$ cat config.mk
export PLATFORM = asap7
export DESIGN_NAME = regfile_wb_arbiter
export DESIGN_NICKNAME = d
export VERILOG_FILES = /design/src/rtl/regfile_wb_arbiter_pkg.sv /design/src/rtl/regfile_wb_arbiter_wb_skid_buf.sv /design/src/rtl/regfile_wb_arbiter.sv
export SDC_FILE = /design/constraint.sdc
export NUM_CORES = 1
export LEC_CHECK = 0
export ABC_AREA = 1
export ABC_CLOCK_PERIOD_IN_PS = 330
export BUFFER_PORTS_ARGS = -buffer_cell BUFx2_ASAP7_75t_R
export CAP_MARGIN = 20
export CORE_ASPECT_RATIO = 1.2
export CORE_MARGIN = 1
export CORE_UTILIZATION = 57
export CORNER = TC
export CTS_CLUSTER_SIZE = 24
export DETAILED_ROUTE_END_ITERATION = 16
export PLACE_DENSITY = 0.81
export SLEW_MARGIN = 15
export SYNTH_ARGS = -nofsm -noshare
export SYNTH_HDL_FRONTEND = slang
export SYNTH_SLANG_ARGS = --single-unit
$ cat constraint.sdc
# times in ps, capacitances in fF
create_clock -name i_clk -period 330 [get_ports i_clk]
set_input_delay 33 -clock i_clk [delete_from_list [all_inputs] [get_ports i_clk]]
set_output_delay 33 -clock i_clk [all_outputs]
set_load 3 [all_outputs]
$ cat src/rtl/regfile_wb_arbiter_pkg.sv
// Shared widths, register-zero constant and writeback source encoding
// for the register-file write-port arbiter.
package regfile_wb_arbiter_pkg;

  localparam int unsigned REG_ADDR_W = 5;
  localparam int unsigned REG_DATA_W = 32;
  localparam logic [REG_ADDR_W-1:0] REG_ZERO = 5'd0;

  typedef enum logic [1:0] {
    SRC_NONE,
    SRC_BUF,
    SRC_WB,
    SRC_MD
  } src_sel_e;

endpackage

$ cat src/rtl/regfile_wb_arbiter_wb_skid_buf.sv
// One-entry holding buffer for a multi-cycle result that lost arbitration.
// Loaded only while empty; drained when the arbiter selects it.
module regfile_wb_arbiter_wb_skid_buf
  import regfile_wb_arbiter_pkg::*;
(
  input  logic                  i_clk,
  input  logic                  i_rst_n,
  input  logic                  load,
  input  logic [REG_ADDR_W-1:0] load_rw,
  input  logic [REG_DATA_W-1:0] load_data,
  input  logic                  drain,
  output logic                  full,
  output logic [REG_ADDR_W-1:0] rw,
  output logic [REG_DATA_W-1:0] data
);

  always_ff @(posedge i_clk or negedge i_rst_n) begin
    if (!i_rst_n) begin
      full <= 1'b0;
      rw   <= '0;
      data <= '0;
    end else if (load) begin
      full <= 1'b1;
      rw   <= load_rw;
      data <= load_data;
    end else if (drain) begin
      full <= 1'b0;
    end
  end

endmodule

$ cat src/rtl/regfile_wb_arbiter.sv
// Register-file write-port arbiter: pipeline writeback vs. multi-cycle results,
// with a busy scoreboard driving decode stall and a starvation hold on writeback.
module regfile_wb_arbiter
  import regfile_wb_arbiter_pkg::*;
#(
  parameter int unsigned STARVE_LIMIT = 4
) (
  input  logic                  i_clk,
  input  logic                  i_rst_n,
  input  logic                  i_WbValid,
  input  logic [REG_ADDR_W-1:0] i_WbRW,
  input  logic [REG_DATA_W-1:0] i_WbData,
  input  logic                  i_MdValid,
  input  logic [REG_ADDR_W-1:0] i_MdRW,
  input  logic [REG_DATA_W-1:0] i_MdData,
  output logic                  o_MdReady,
  input  logic                  i_IssueValid,
  input  logic [REG_ADDR_W-1:0] i_IssueRW,
  input  logic [REG_ADDR_W-1:0] i_RA,
  input  logic [REG_ADDR_W-1:0] i_RB,
  output logic                  o_Stall,
  output logic                  o_WbHold,
  output logic                  o_RegWrite,
  output logic [REG_ADDR_W-1:0] o_RW,
  output logic [REG_DATA_W-1:0] o_BusW,
  output logic [31:0]           o_Busy
);

  localparam logic [3:0] LIMIT = 4'(STARVE_LIMIT);

  logic                  buf_full;
  logic [REG_ADDR_W-1:0] buf_rw;
  logic [REG_DATA_W-1:0] buf_data;
  logic                  buf_load;
  logic                  buf_drain;
  logic                  md_fire;
  src_sel_e              sel;
  logic [REG_ADDR_W-1:0] sel_rw;
  logic [REG_DATA_W-1:0] sel_data;
  logic                  from_md;
  logic [3:0]            starve_cnt;
  logic [3:0]            starve_cnt_d;
  logic [31:0]           busy;
  logic [31:0]           busy_d;
  logic                  issue_set;

  assign o_MdReady = ~buf_full;
  assign md_fire   = i_MdValid & ~buf_full;

  regfile_wb_arbiter_wb_skid_buf u_skid (
    .i_clk     (i_clk),
    .i_rst_n   (i_rst_n),
    .load      (buf_load),
    .load_rw   (i_MdRW),
    .load_data (i_MdData),
    .drain     (buf_drain),
    .full      (buf_full),
    .rw        (buf_rw),
    .data      (buf_data)
  );

  always_comb begin
    sel      = SRC_NONE;
    sel_rw   = '0;
    sel_data = '0;
    if (buf_full && (o_WbHold || !i_WbValid)) begin
      sel      = SRC_BUF;
      sel_rw   = buf_rw;
      sel_data = buf_data;
    end else if (i_WbValid) begin
      sel      = SRC_WB;
      sel_rw   = i_WbRW;
      sel_data = i_WbData;
    end else if (md_fire) begin
      sel      = SRC_MD;
      sel_rw   = i_MdRW;
      sel_data = i_MdData;
    end
  end

  // An accepted Md result that lost to Wb parks in the (necessarily empty) buffer.
  assign buf_load  = md_fire && (sel == SRC_WB);
  assign buf_drain = (sel == SRC_BUF);

  always_ff @(posedge i_clk or negedge i_rst_n) begin
    if (!i_rst_n) begin
      o_RegWrite <= 1'b0;
      o_RW       <= '0;
      o_BusW     <= '0;
      from_md    <= 1'b0;
    end else begin
      o_RegWrite <= (sel != SRC_NONE) && (sel_rw != REG_ZERO);
      o_RW       <= sel_rw;
      o_BusW     <= sel_data;
      from_md    <= (sel == SRC_BUF) || (sel == SRC_MD);
    end
  end

  always_comb begin
    starve_cnt_d = starve_cnt;
    if (buf_drain) starve_cnt_d = '0;
    else if (buf_full && starve_cnt != 4'hF) starve_cnt_d = starve_cnt + 4'd1;
  end

  always_ff @(posedge i_clk or negedge i_rst_n) begin
    if (!i_rst_n) begin
      starve_cnt <= '0;
      o_WbHold   <= 1'b0;
    end else begin
      starve_cnt <= starve_cnt_d;
      o_WbHold   <= (starve_cnt_d >= LIMIT);
    end
  end

  assign o_Stall = ((i_RA != REG_ZERO) && busy[i_RA]) ||
                   ((i_RB != REG_ZERO) && busy[i_RB]) ||
                   (i_IssueValid && (i_IssueRW != REG_ZERO) && busy[i_IssueRW]);

  assign issue_set = i_IssueValid && (i_IssueRW != REG_ZERO) && !o_Stall;

  // Clear applied before set so an issue landing on a retiring register keeps it busy.
  always_comb begin
    busy_d = busy;
    if (o_RegWrite && from_md) busy_d[o_RW] = 1'b0;
    if (issue_set) busy_d[i_IssueRW] = 1'b1;
    busy_d[0] = 1'b0;
  end

  always_ff @(posedge i_clk or negedge i_rst_n) begin
    if (!i_rst_n) busy <= '0;
    else          busy <= busy_d;
  end

  assign o_Busy = busy;

`ifndef SYNTHESIS
  always_ff @(posedge i_clk) begin
    if (i_rst_n) begin
      assert (!(i_WbValid && o_WbHold))
        else $error("writeback presented while o_WbHold set; request lost");
    end
  end
`endif

endmodule

==> After elaboration in Yosys (flattened, before gate mapping) <==
Cells that the tools add are included.
{ "word_totals": {"wordCells": 76, "register_bits": 113, "output_inout_bits": 73, "inputBits": 94} }
{ "op_classes": {"mux": 25, "bitwise_logic": 5, "n_lt_le_gt_ge": 7, "addsub": 1, "eq_ne": 4, "n_reduce_logical": 24} }
{ "ops": {"columns": ["cell", "n"], "rows": [
  ["$mux W32", 5],
  ["$and A32 B32 Y32", 1],
  ["$not A32 Y32", 1],
  ["$or A32 B32 Y32", 1],
  ["$lt A5 B6 Y1 const B", 4],
  ["$reduce_bool A5 Y1", 4],
  ["$bmux W1 S5", 3],
  ["$mux W5", 3],
  ["$logic_and A1 B1 Y1", 12],
  ["$demux W1 S5", 2],
  ["$ge A5 B1 Y1 const B", 2],
  ["$mux W4", 2],
  ["$mux W1", 7],
  ["$mux W2", 3],
  ["$add A4 B1 Y4 const B", 1],
  ["$eq A2 B2 Y1 const B", 2],
  ["$ge A4 B3 Y1 const B", 1],
  ["$logic_or A1 B1 Y1", 4],
  ["$ne A4 B4 Y1 const B", 1],
  ["$reduce_bool A2 Y1", 2],
  ["$eq A2 B1 Y1 const B", 1],
  ["$logic_not A1 Y1", 2],
  ["$and A1 B1 Y1", 1],
  ["$not A1 Y1", 1]
]} }

==> Depth between registers and ports, before layout <==
Gate-level depths: netlist of the first run.
{ "logic_depth": {"depth_word": 9, "depth_mapped": 13, "ltp_nobuf": 11} }

==> Hierarchy <==
A second synthesis of the first run with hierarchy kept.
{ "hier_totals": {"hier_cells": 765, "area_unflattened_um2": 103.795} }
{ "by_module_without_submodules": {"columns": ["module", "seq_area_each_um2", "cells_each", "instances", "area_per_inst_um2"], "rows": [
  ["regfile_wb_arbiter", 28.431, 604, 1, 78.659],
  ["regfile_wb_arbiter_wb_skid_buf", 14.405, 161, 1, 25.136]
]} }

==> Least setup slack after synthesis of the first run <==
Ideal clock, no wire load.
{ "synth_path": {"path_kind": "reg-to-reg", "start": "register busy[16] (netlist: o_Busy[16])", "end": "register busy[12] (netlist: o_Busy[12])", "stages_incl_launch_ff": 12, "path_slack_ps": 49.4, "n_path_buf": 1, "arrival_time_ps": 272.0, "setup_ps": 8.7, "t_required_ps": 321.3, "synth_period_minus_slack_ps": 280.6, "cell_sequence": "DFFASRHQNx1 INVx1 NAND2x1 AOI21x1 OAI21x1 NAND2x1 NOR2x1 AOI21x1 NOR2x2 NAND3x2 BUFx12f OAI21x1"} }
{ "synth_via": {"elab_chain_cells": 8, "word_cells_on_any_way": 14, "classes_between": "mux (7); reduce/logical (7)"} }
{ "synth_lines": {"columns": ["element", "line_no", "rtl"], "rows": [
  ["from (decl)", "regfile_wb_arbiter.sv:43", "logic [31:0] busy;"],
  ["from (signal assigned)", "regfile_wb_arbiter.sv:131", "else busy <= busy_d;"],
  ["$bmux W1 S5, on equally long branches", "regfile_wb_arbiter.sv:115, regfile_wb_arbiter.sv:116", null],
  ["$mux W1, on equally long branches", "regfile_wb_arbiter.sv:115, regfile_wb_arbiter.sv:116", null],
  ["$logic_and A1 B1 Y1, on equally long branches", "regfile_wb_arbiter.sv:115, regfile_wb_arbiter.sv:116", null],
  ["$logic_or A1 B1 Y1", "regfile_wb_arbiter.sv:115", "assign o_Stall = ((i_RA != REG_ZERO) && busy[i_RA]) ||"],
  ["$logic_or A1 B1 Y1 (*)", "regfile_wb_arbiter.sv:116", "((i_RB != REG_ZERO) && busy[i_RB]) ||"],
  ["$logic_not A1 Y1 (*)", "regfile_wb_arbiter.sv:119", "assign issue_set = i_IssueValid && (i_IssueRW != REG_ZERO) && !o_Stall;"],
  ["$logic_and A1 B1 Y1 (*)", "regfile_wb_arbiter.sv:119", null],
  ["$mux W32 (*)", "regfile_wb_arbiter.sv:125", "if (issue_set) busy_d[i_IssueRW] = 1'b1;"],
  ["named net busy_d[12]", "regfile_wb_arbiter.sv:44", "logic [31:0] busy_d;"]
]} }
The timed path passes the listed nets; every way through them passes the cells marked *. The select of a mux whose other input is x is not followed.
A chain may end at the register's enable or synchronous reset.

==> Worst setup path in the final report of the first run <==
{ "layout_path": {"start": "register busy[31] (netlist: o_Busy[31])", "end": "output o_Stall"} }
{ "layout_via": {"elab_chain_cells": 5, "word_cells_on_any_way": 11, "classes_between": "mux (6); reduce/logical (5)"} }
{ "layout_lines": {"columns": ["element", "line_no", "rtl"], "rows": [
  ["$bmux W1 S5, on equally long branches", "regfile_wb_arbiter.sv:115, regfile_wb_arbiter.sv:116", null],
  ["$mux W1, on equally long branches", "regfile_wb_arbiter.sv:115, regfile_wb_arbiter.sv:116", null],
  ["$logic_and A1 B1 Y1, on equally long branches", "regfile_wb_arbiter.sv:115, regfile_wb_arbiter.sv:116", null],
  ["$logic_or A1 B1 Y1", "regfile_wb_arbiter.sv:115", null],
  ["$logic_or A1 B1 Y1 (*)", "regfile_wb_arbiter.sv:116", null],
  ["to (decl)", "regfile_wb_arbiter.sv:21", "output logic o_Stall,"]
]} }
Mark *: on every way between the ends. The rest lies on a longest branch, timed or not. The select of a mux whose other input is x is not followed.

==> results.yml, run 1 <==
drt:
  drc: 0
  wl_um: 2600
  avgRoutedWirePerCell_um: 1.97
  ant_nets: 0
  wirelength_m2_um: 786
  drtPass1Iterations: 4
  wl_m4_um: 320
  wl_m3_um: 1390
  vias: 8857
  drt_iter0_markers: 238
  vias_per_cell: 6.72
placement:
  hpwl_um: 1800
  post-place-ws_ps: 17.7
  gp_congestion: 0.627
  port_buffers: 165
hold_path:
  hold_start: "i_IssueRW[4]"
  hold_path_class: "primary input to flop"
  hold_depth: 4
  hold_end: "o_Busy[28]"
timing:
  skew_ps: 5.43
  maxSlewViolCount: 0
  tightest_slew_ps: 188
  fin_ws_ps: -25.5
  setup-tns-final_ps: -25.5
  hold_viol: 0
  fmax_mhz: 2810
  period_needed_ps: 356
  setup_viol: 1
  slew-limit-headroom_pct: 41.1
  period_share_pct: 108
  rsz0062_at_grt: "yes"
power:
  ir_drop_uv: 5530
  powerDensity_mw_per_mm2: 18100
  power.leakage_nw: 93.7
setup_path:
  worst_setup_path_end_kind: "primary output"
  crit_type: "flop to primary output"
  cp-start-kind: "flop"
  r2r_end: "o_Busy[30]"
  reg2reg_depth: 12
  crit_arrival_ps: 323
  r2r_start: "o_Busy[7]"
  cp_max_fo: 3
  reg2reg_slack_ps: 13
  critPathRequiredTime_ps: 297
die:
  row_count: 54
  core_area_sq_um: 180
  die_h_um: 16.8
  die_area_sq_um: 242
  die_w_um: 14.4
  initial_core_util_pct: 58.3
  ios: 167
logic_synthesis:
  syn_area_sq_um: 105
  yosys-top-cells-area: "DFFASRHQNx1 (41%), AO21x1 (11%), NAND2x1 (8.8%)"
  yosys_warnings: 1
  synth_ff_type: "DFFASRHQNx1"
  synth.distinct_cells: 29
  synth_comb_area_leader: "compound AO/OA/AOI/OAI gates"
  synth_most_common_cell: "AO21x1"
  synthAdderAreaFrac_pct: 0
  seq_area_frac_synth_pct: 41.0
  synthSimpleGateAreaFrac_pct: 22.4
  synth.top_cell.area_share_pct: 41.0
  synth_seq_cells: 113
  synth_top_area_cell: "DFFASRHQNx1"
  avgSynthCellArea_sq_um: 0.130
  synth.top_cells.by_count: "AO21x1 (126), DFFASRHQNx1 (113), NAND2x1 (105)"
  synth_cells: 807
  yosys.area_share.xor_xnor_pct: 0
  synth_compound_area_share_pct: 26.3
  postSynth.asyncResetShare_pct: 100
grt:
  grt_overflow: 0
  grt_pass1_vias: 8536
  busiest_layer: "M3"
  gr-usage-m2_pct: 27.4
  grt_util_m4_pct: 3.79
  grtUsageTotal_pct: 13.3
  grt_pass1_wl_um: 4180
  grt_max_degree: 62
  m3_usage_pct: 29.5
clocking:
  cts.sinks: 113
  htree_levels: 4
  cts_root_buf: "BUFx4"
  clk_pin_slew_ps: 14
  clk_latency_ps: 82
  numCtsBuffers: 17
  cts_tree: "built"
  clk_path_buf_depth: 2
status:
  violations: "setup timing"
  outcome: "finished with violations"
layout:
  layout.nets: 1291
  drive_above_1_share_pct: 35.5
  area_growth_pct: 29.9
  diodes: 0
job:
  max-cap-violations: 0
## repair_timing
item,in CTS,in global routing
gates cloned,0,0
hold buffers,114,0
resized for setup,9,8
endpoints found under the setup margin,1,1
setup buffers,4,5
pin swaps,2,5
hold endpoints to repair,112,0
## placed cells by master, fill, tap and decap left out, types with 2 or more instances in the layout
cell	Yosys	layout
INVx2	13	26
AOI211x1	2	2
INVx4	0	4
INVx6	1	2
BUFx2	33	278
OA21x2	45	45
DFFASRHQNx1	113	113
AO21x1	126	126
AND3x1	58	58
INVx5	1	3
AND2x2	9	9
NOR2x1	58	57
NAND2x1	105	105
TIEHIx1	1	113
BUFx8	0	2
INVx1	90	77
OAI21x1	66	66
BUFx6f	3	9
NOR2x2	2	3
BUFx10	0	17
OR3x1	24	24
BUFx3	4	23
INVx3	1	5
AND4x1	4	4
AOI21x1	33	33
## state kept, by name, summed over array words and instances, names as in the netlist
signal       cells
u_skid.full      1
o_WbHold         1
o_RW             5
from_md          1
starve_cnt       4
u_skid.rw        5
o_RegWrite       1
o_Busy          31
u_skid.data     32
o_BusW          32
## per-stage QoR
stage / total power, mW / cell area, sq um / util, % / cells / hold slack (ps)
finish: 2.46 / 136 / 75.7 / 1318 / 3.32
global route: 2.54 / 136 / 75.7 / 1318 / 1.83
CTS: 2.44 / 135 / 75.3 / 1313 / 0.853
detailed placement: 1.96 / 121 / 67.6 / 1163 / 51.6
global placement: 1.94 / 121 / 67.6 / 1163 / 51.8
floorplan: 1.69 / 109 / - / 919 / 11.8
## worst max path at each step
stage	cells past startpoint	to	slack, ps	startpoint
after CTS	10	o_Stall	-31	o_Busy[18]
after global routing	10	o_Stall	-37	o_Busy[18]
after detailed placement	12	o_Busy[6]	18	i_IssueRW[0]
after global placement	12	o_Busy[2]	22	i_IssueRW[0]
final	9	o_Stall	-26	o_Busy[31]
after floorplan	11	o_Busy[12]	49	o_Busy[16]
## per-layer routing
layer  share of wire, %  vias to the layer above
M4                   12                      108
M6                    0                        0
M5                  3.7                        0
M3                   54                      751
M7                    0                        -
M2                   30                     4692
M1                    -                     3306
## kinds of logic after synthesis
| logic type | count (synthesis) |
|---|---|
| AOI/OAI and AO/OA | 272 |
| and+or+nand+nor | 263 |
| buffers and inverters | 157 |
| DFF | 113 |
| other | 2 |
## power breakdown
part	internal, mW	switching (mW)	leakage [nW]
clock network	0.263	0.186	7.01
logic	0.507	0.659	66.8
registers	0.696	0.154	19.9
total	1.46	0.999	93.7
## worst max-delay path: stages (launching register included)
cell and delay (ps):
DFFASRHQNx1 70, INVx1 30, NAND2x1 12, AO21x1 24
AOI21x1 14, OAI21x1 13, AOI21x1 19, NOR2x2 18
NAND2x1 17, BUFx3 23
## area by class of cell
type                    instances  area, sq um
fillers                       885         43.7
clock inverters                11        0.962
multi-input cells             535         51.0
repair buffers                309         23.5
inverters                     107         5.32
clock buffers                  21         3.99
well taps                     108         3.15
flip-flops and latches        113         42.8
tie cells                     114         4.99
(Power assumes the default switching activity.)
==> run 2: changes to the inputs <==
--- a/config.mk
+++ b/config.mk
@@ -16,6 +16,7 @@
 export CTS_CLUSTER_SIZE = 24
 export DETAILED_ROUTE_END_ITERATION = 16
 export PLACE_DENSITY = 0.81
+export SKIP_CTS_REPAIR_TIMING = 1
 export SLEW_MARGIN = 15
 export SYNTH_ARGS = -nofsm -noshare
 export SYNTH_HDL_FRONTEND = slang
==> run 2 against run 1 <==
Compared with the run above:
- the flow finishes with violations (hold timing, setup timing)
- die area unchanged
- power rose by 0.27%
- wire length decreased by 0.15%
- register-to-register slack hardly changed
- clock skew grew 1.2 ps
- sequential share of layout area hardly changed
- first-iteration DRC count is 18% higher
- utilization up 0.089 points
- combinational power about the same
- hold slack got worse by 3.4 ps
==> results.yml, run 2 (synthesis gave the netlist of run 1 again) <==
layout:
  final_common_cell: "BUFx2"
  layout_common_cells: "BUFx2 (278), AO21x1 (126), DFFASRHQNx1 (113), TIEHIx1 (113), NAND2x1 (105)"
  multiInputGateArea_sq_um: 51.0
  ff_latch_area_sq_um: 42.8
  diodes: 0
  fin_cells: 1321
  drive_above_1_share_pct: 35.4
  nFillCells: 889
  layout.nets: 1294
  fin_area_sq_um: 136
  area_growth_pct: 30.0
  utilization_pct: 75.7
power:
  power.leakage_nw: 93.8
  p_switching_uw: 999
  clkPwrFrac_pct: 18.2
  power.total_mw: 2.47
  ir_drop_uv: 5450
  internal_power_mw: 1.47
  powerDensity_mw_per_mm2: 18200
  comb_power_share_pct: 47.4
  seqPwrFrac_pct: 34.4
  swShare_pct: 40.4
timing:
  tightest_slew_ps: 189
  period_needed_ps: 363
  setup_viol: 1
  maxSlewViolCount: 0
  fin_hold_ws_ps: -0.0427
  setup-tns-final_ps: -32.5
  period_share_pct: 110
  skew_ps: 6.66
  fin_ws_ps: -32.5
  rsz0062_at_grt: "yes"
  fmax_mhz: 2760
  slew-limit-headroom_pct: 41.0
  hold_viol: 1
drt:
  vias: 8819
  ant_nets: 0
  vias_per_cell: 6.68
  drtPass1Iterations: 4
  drc: 0
  drt_iter0_markers: 280
  wl_um: 2590
  avgRoutedWirePerCell_um: 1.96
die:
  core_area_sq_um: 180
  row_count: 54
  die_h_um: 16.8
  die_w_um: 14.4
  die_area_sq_um: 242
  initial_core_util_pct: 58.3
  ios: 167
clocking:
  cts_tree: "built"
  clk_pin_slew_ps: 15
  clk_latency_ps: 84
  cts_root_buf: "BUFx4"
  numCtsBuffers: 17
  cts.sinks: 113
  clk_path_buf_depth: 2
  htree_levels: 4
status:
  violations: "hold timing, setup timing"
  outcome: "finished with violations"
setup_path:
  critPathRequiredTime_ps: 297
  cp_max_fo: 3
  crit_arrival_ps: 330
  cp-start-kind: "flop"
  worst_setup_path_end_kind: "primary output"
  crit_type: "flop to primary output"
grt:
  grtUsageTotal_pct: 12.1
  grt_pass1_wl_um: 3790
  grt_max_degree: 62
  grt_overflow: 0
  grt_pass1_vias: 7729
job:
  max-cap-violations: 0
placement:
  post-place-ws_ps: 17.7
  gp_congestion: 0.627
  port_buffers: 165
  hpwl_um: 1800
  placed_cells_incl_taps: 1163
  place_area_sq_um: 121
hold_path:
  hold_path_class: "primary input to asynchronous set/reset pin"
[run 2: cell types whose count changed in the layout (fill, tap and decap cells not counted), sizes merged]
cell,change
BUF,+3
[run 2: final timing paths]
check                                 from         end  slack, ps  depth (start not counted)
max                              o_Busy[3]     o_Stall        -33                         10
min reg2reg                u_skid.data[21]  o_BusW[21]         69                          2
min                                i_rst_n  o_BusW[19]      -0.04                          4
max reg2reg                     o_Busy[27]  o_Busy[20]         13                         12
max in group asynchronous          i_rst_n   o_Busy[4]        248                          4
min in group i_clk            i_IssueRW[4]  o_Busy[28]          3                          4
[run 2: layout make-up]
type	instances	area share, %
tie cells	114	3.67
clock inverters	11	0.708
clock buffers	21	2.94
inverters	107	3.88
flip-flops and latches	113	31.5
multi-input cells	535	37.5
repair buffers	312	17.4
well taps	108	2.32
[run 2: metal layers]
layer	vias up	track usage [%]	wire, um
M1	3312	-	-
M2	4675	25.5	788
M3	734	25.6	1400
M4	98	4.10	319
M5	0	4.17	87
M6	0	0	0
M7	-	0	0
[run 2: power groups by stage]
stage	clock network, mW	registers, mW	logic (mW)
floorplan	0	0.830	0.861
global route	0.464	0.858	1.22
CTS	0.450	0.845	1.11
detailed placement	0	0.853	1.10
global placement	0	0.850	1.09
finish	0.450	0.849	1.17
[run 2: critical path: stages (launching register included)]
cell         delay (ps)
DFFASRHQNx1          67
BUFx3                27
AOI21x1              12
OA21x2               25
NOR2x1               10
OAI21x1              15
NOR2x1               15
NOR2x1               20
NOR2x2               17
NAND2x1              16
BUFx3                22
==> run 3: changes to the inputs <==
--- a/config.mk
+++ b/config.mk
@@ -6,16 +6,16 @@
 export NUM_CORES = 1
 export LEC_CHECK = 0
 export ABC_AREA = 1
-export ABC_CLOCK_PERIOD_IN_PS = 330
+export ABC_CLOCK_PERIOD_IN_PS = 420
 export BUFFER_PORTS_ARGS = -buffer_cell BUFx2_ASAP7_75t_R
 export CAP_MARGIN = 20
 export CORE_ASPECT_RATIO = 1.2
 export CORE_MARGIN = 1
-export CORE_UTILIZATION = 57
+export CORE_UTILIZATION = 60
 export CORNER = TC
 export CTS_CLUSTER_SIZE = 24
 export DETAILED_ROUTE_END_ITERATION = 16
-export PLACE_DENSITY = 0.81
+export PLACE_DENSITY = 0.85
 export SKIP_CTS_REPAIR_TIMING = 1
 export SLEW_MARGIN = 15
 export SYNTH_ARGS = -nofsm -noshare
==> constraint.sdc (replaced) <==
# times in ps, capacitances in fF
create_clock -name i_clk -period 420 [get_ports i_clk]
set_input_delay 42 -clock i_clk [delete_from_list [all_inputs] [get_ports i_clk]]
set_output_delay 42 -clock i_clk [all_outputs]
set_load 3 [all_outputs]
==> run 3 against run 2 <==
Compared with the run above:
- highest routed layer unchanged
- setup slack better by 71 ps
- the flow now finishes without violations
- die area decreased by 4.4%
- largest cell class unchanged
- count of clock-buffer cells in the layout is the same
- hold slack gained 3.9 ps
==> results.yml, run 3 (synthesis gave the netlist of run 1 again) <==
status:
  outcome: "finished clean"
timing:
  hold_viol: 0
  fin_hold_ws_ps: 3.88
  tightest_slew_ps: 181
  setup_viol: 0
  setup-tns-final_ps: 0
  skew_ps: 5.42
  period_needed_ps: 382
  maxSlewViolCount: 0
  rsz0062_at_grt: "no"
  fin_ws_ps: 38.2
  fmax_mhz: 2620
  period_share_pct: 90.9
  slew-limit-headroom_pct: 43.5
power:
  powerDensity_mw_per_mm2: 14200
  ir_drop_uv: 4130
  power.leakage_nw: 90.4
placement:
  port_buffers: 165
  hpwl_um: 1700
  post-place-ws_ps: 48.4
  place_area_sq_um: 121
  gp_congestion: 0.629
setup_path:
  cp_max_fo: 3
  critPathRequiredTime_ps: 378
  crit_path_frequent_cell: "NAND2x1"
  path_cells: "INVx1, NAND2x1, AOI21x1, OAI21x1, NAND2x1, NOR2x1, AOI21x1, NOR2x2, NAND2x1, BUFx2"
  crit_slowest_cell: "DFFASRHQNx1"
  worst_setup_path_end_kind: "primary output"
  crit_arrival_ps: 340
  cp-start-kind: "flop"
  critPathMaxStageDelay_ps: 72
  crit_type: "flop to primary output"
clocking:
  clk_pin_slew_ps: 14
  numCtsBuffers: 17
  cts_root_buf: "BUFx4"
  clk_path_buf_depth: 2
  cts.sinks: 113
  cts_tree: "built"
  clk_latency_ps: 82
  htree_levels: 4
layout:
  fin_area_sq_um: 133
  area_growth_pct: 27.4
  final_common_cell: "BUFx2"
  nFillCells: 794
  drive_above_1_share_pct: 33.0
  diodes: 0
  layout_common_cells: "BUFx2 (272), AO21x1 (126), DFFASRHQNx1 (113), TIEHIx1 (113), NAND2x1 (105)"
  layout.nets: 1266
  utilization_pct: 77.7
drt:
  avgRoutedWirePerCell_um: 1.99
  wl_um: 2570
  wirelength_m2_um: 709
  ant_nets: 0
  vias: 8843
  drt_iter0_markers: 184
  vias_per_cell: 6.85
  wl_m3_um: 1400
  wl_m4_um: 358
  top_layer_used: "M5"
  drtPass1Iterations: 4
  drc: 0
die:
  row_count: 53
  die_area_sq_um: 231
  initial_core_util_pct: 61.0
  die_h_um: 16.5
  ios: 167
  core_area_sq_um: 172
  die_w_um: 14.1
grt:
  grt_pass1_wl_um: 3600
  grt_pass1_vias: 7557
  grt_overflow: 0
  grt_max_degree: 64
  grtUsageTotal_pct: 12.1
job:
  max-cap-violations: 0
hold_path:
  hold_path_class: "primary input to flop"
-- run 3: final timing paths --
| kind | startpoint | to | slack [ps] | cells after the start |
|---|---|---|---|---|
| min in group asynchronous | i_rst_n | o_BusW[4] | 7 | 3 |
| hold / removal | i_WbData[2] | o_BusW[2] | 4 | 3 |
| max in group asynchronous | i_rst_n | o_Busy[28] | 303 | 4 |
| setup / recovery | o_Busy[14] | o_Stall | 38 | 10 |
| hold reg to reg | o_Busy[13] | o_Busy[13] | 68 | 2 |
| setup reg to reg | o_Busy[14] | o_Busy[16] | 80 | 10 |
-- run 3: area by class of cell --
cell class / count / area, sq um / share of cell area [%]
tie: 114 / 4.99 / 3.74
inverter: 107 / 5.13 / 3.85
tap: 106 / 3.09 / 2.32
clock inverter: 11 / 0.977 / 0.733
sequential: 113 / 42.8 / 32.2
multi-input combinational: 535 / 51.0 / 38.3
clock buffer: 21 / 3.89 / 2.92
timing repair buffer: 284 / 21.3 / 16.0
-- run 3: per-stage QoR --
step / instances / total power [mW]
floorplan: 919 / 1.33
global placement: 1153 / 1.51
detailed placement: 1153 / 1.52
CTS: 1185 / 1.86
finish: 1291 / 1.89
global route: 1291 / 1.95
-- run 3: worst max-delay path: cells and delay by family, from the launching register on --
kind | cells | cell delay (ps)
compound gates | 3 | 47
simple gates | 5 | 82
buf+inv | 2 | 55
flops | 1 | 72
-- run 3: per-layer routing --
layer / global-route usage, % / vias to the layer above
M5: 3.82 / 0
M6: 0 / 0
M4: 4.66 / 112
M1: - / 3256
M2: 24.4 / 4645
M7: 0 / -
M3: 26.3 / 830
-- run 3: where the power goes --
group | internal [mW] | switching (mW) | total (mW)
clock | 0.201 | 0.146 | 0.347
combinational | 0.379 | 0.503 | 0.882
sequential | 0.546 | 0.119 | 0.666
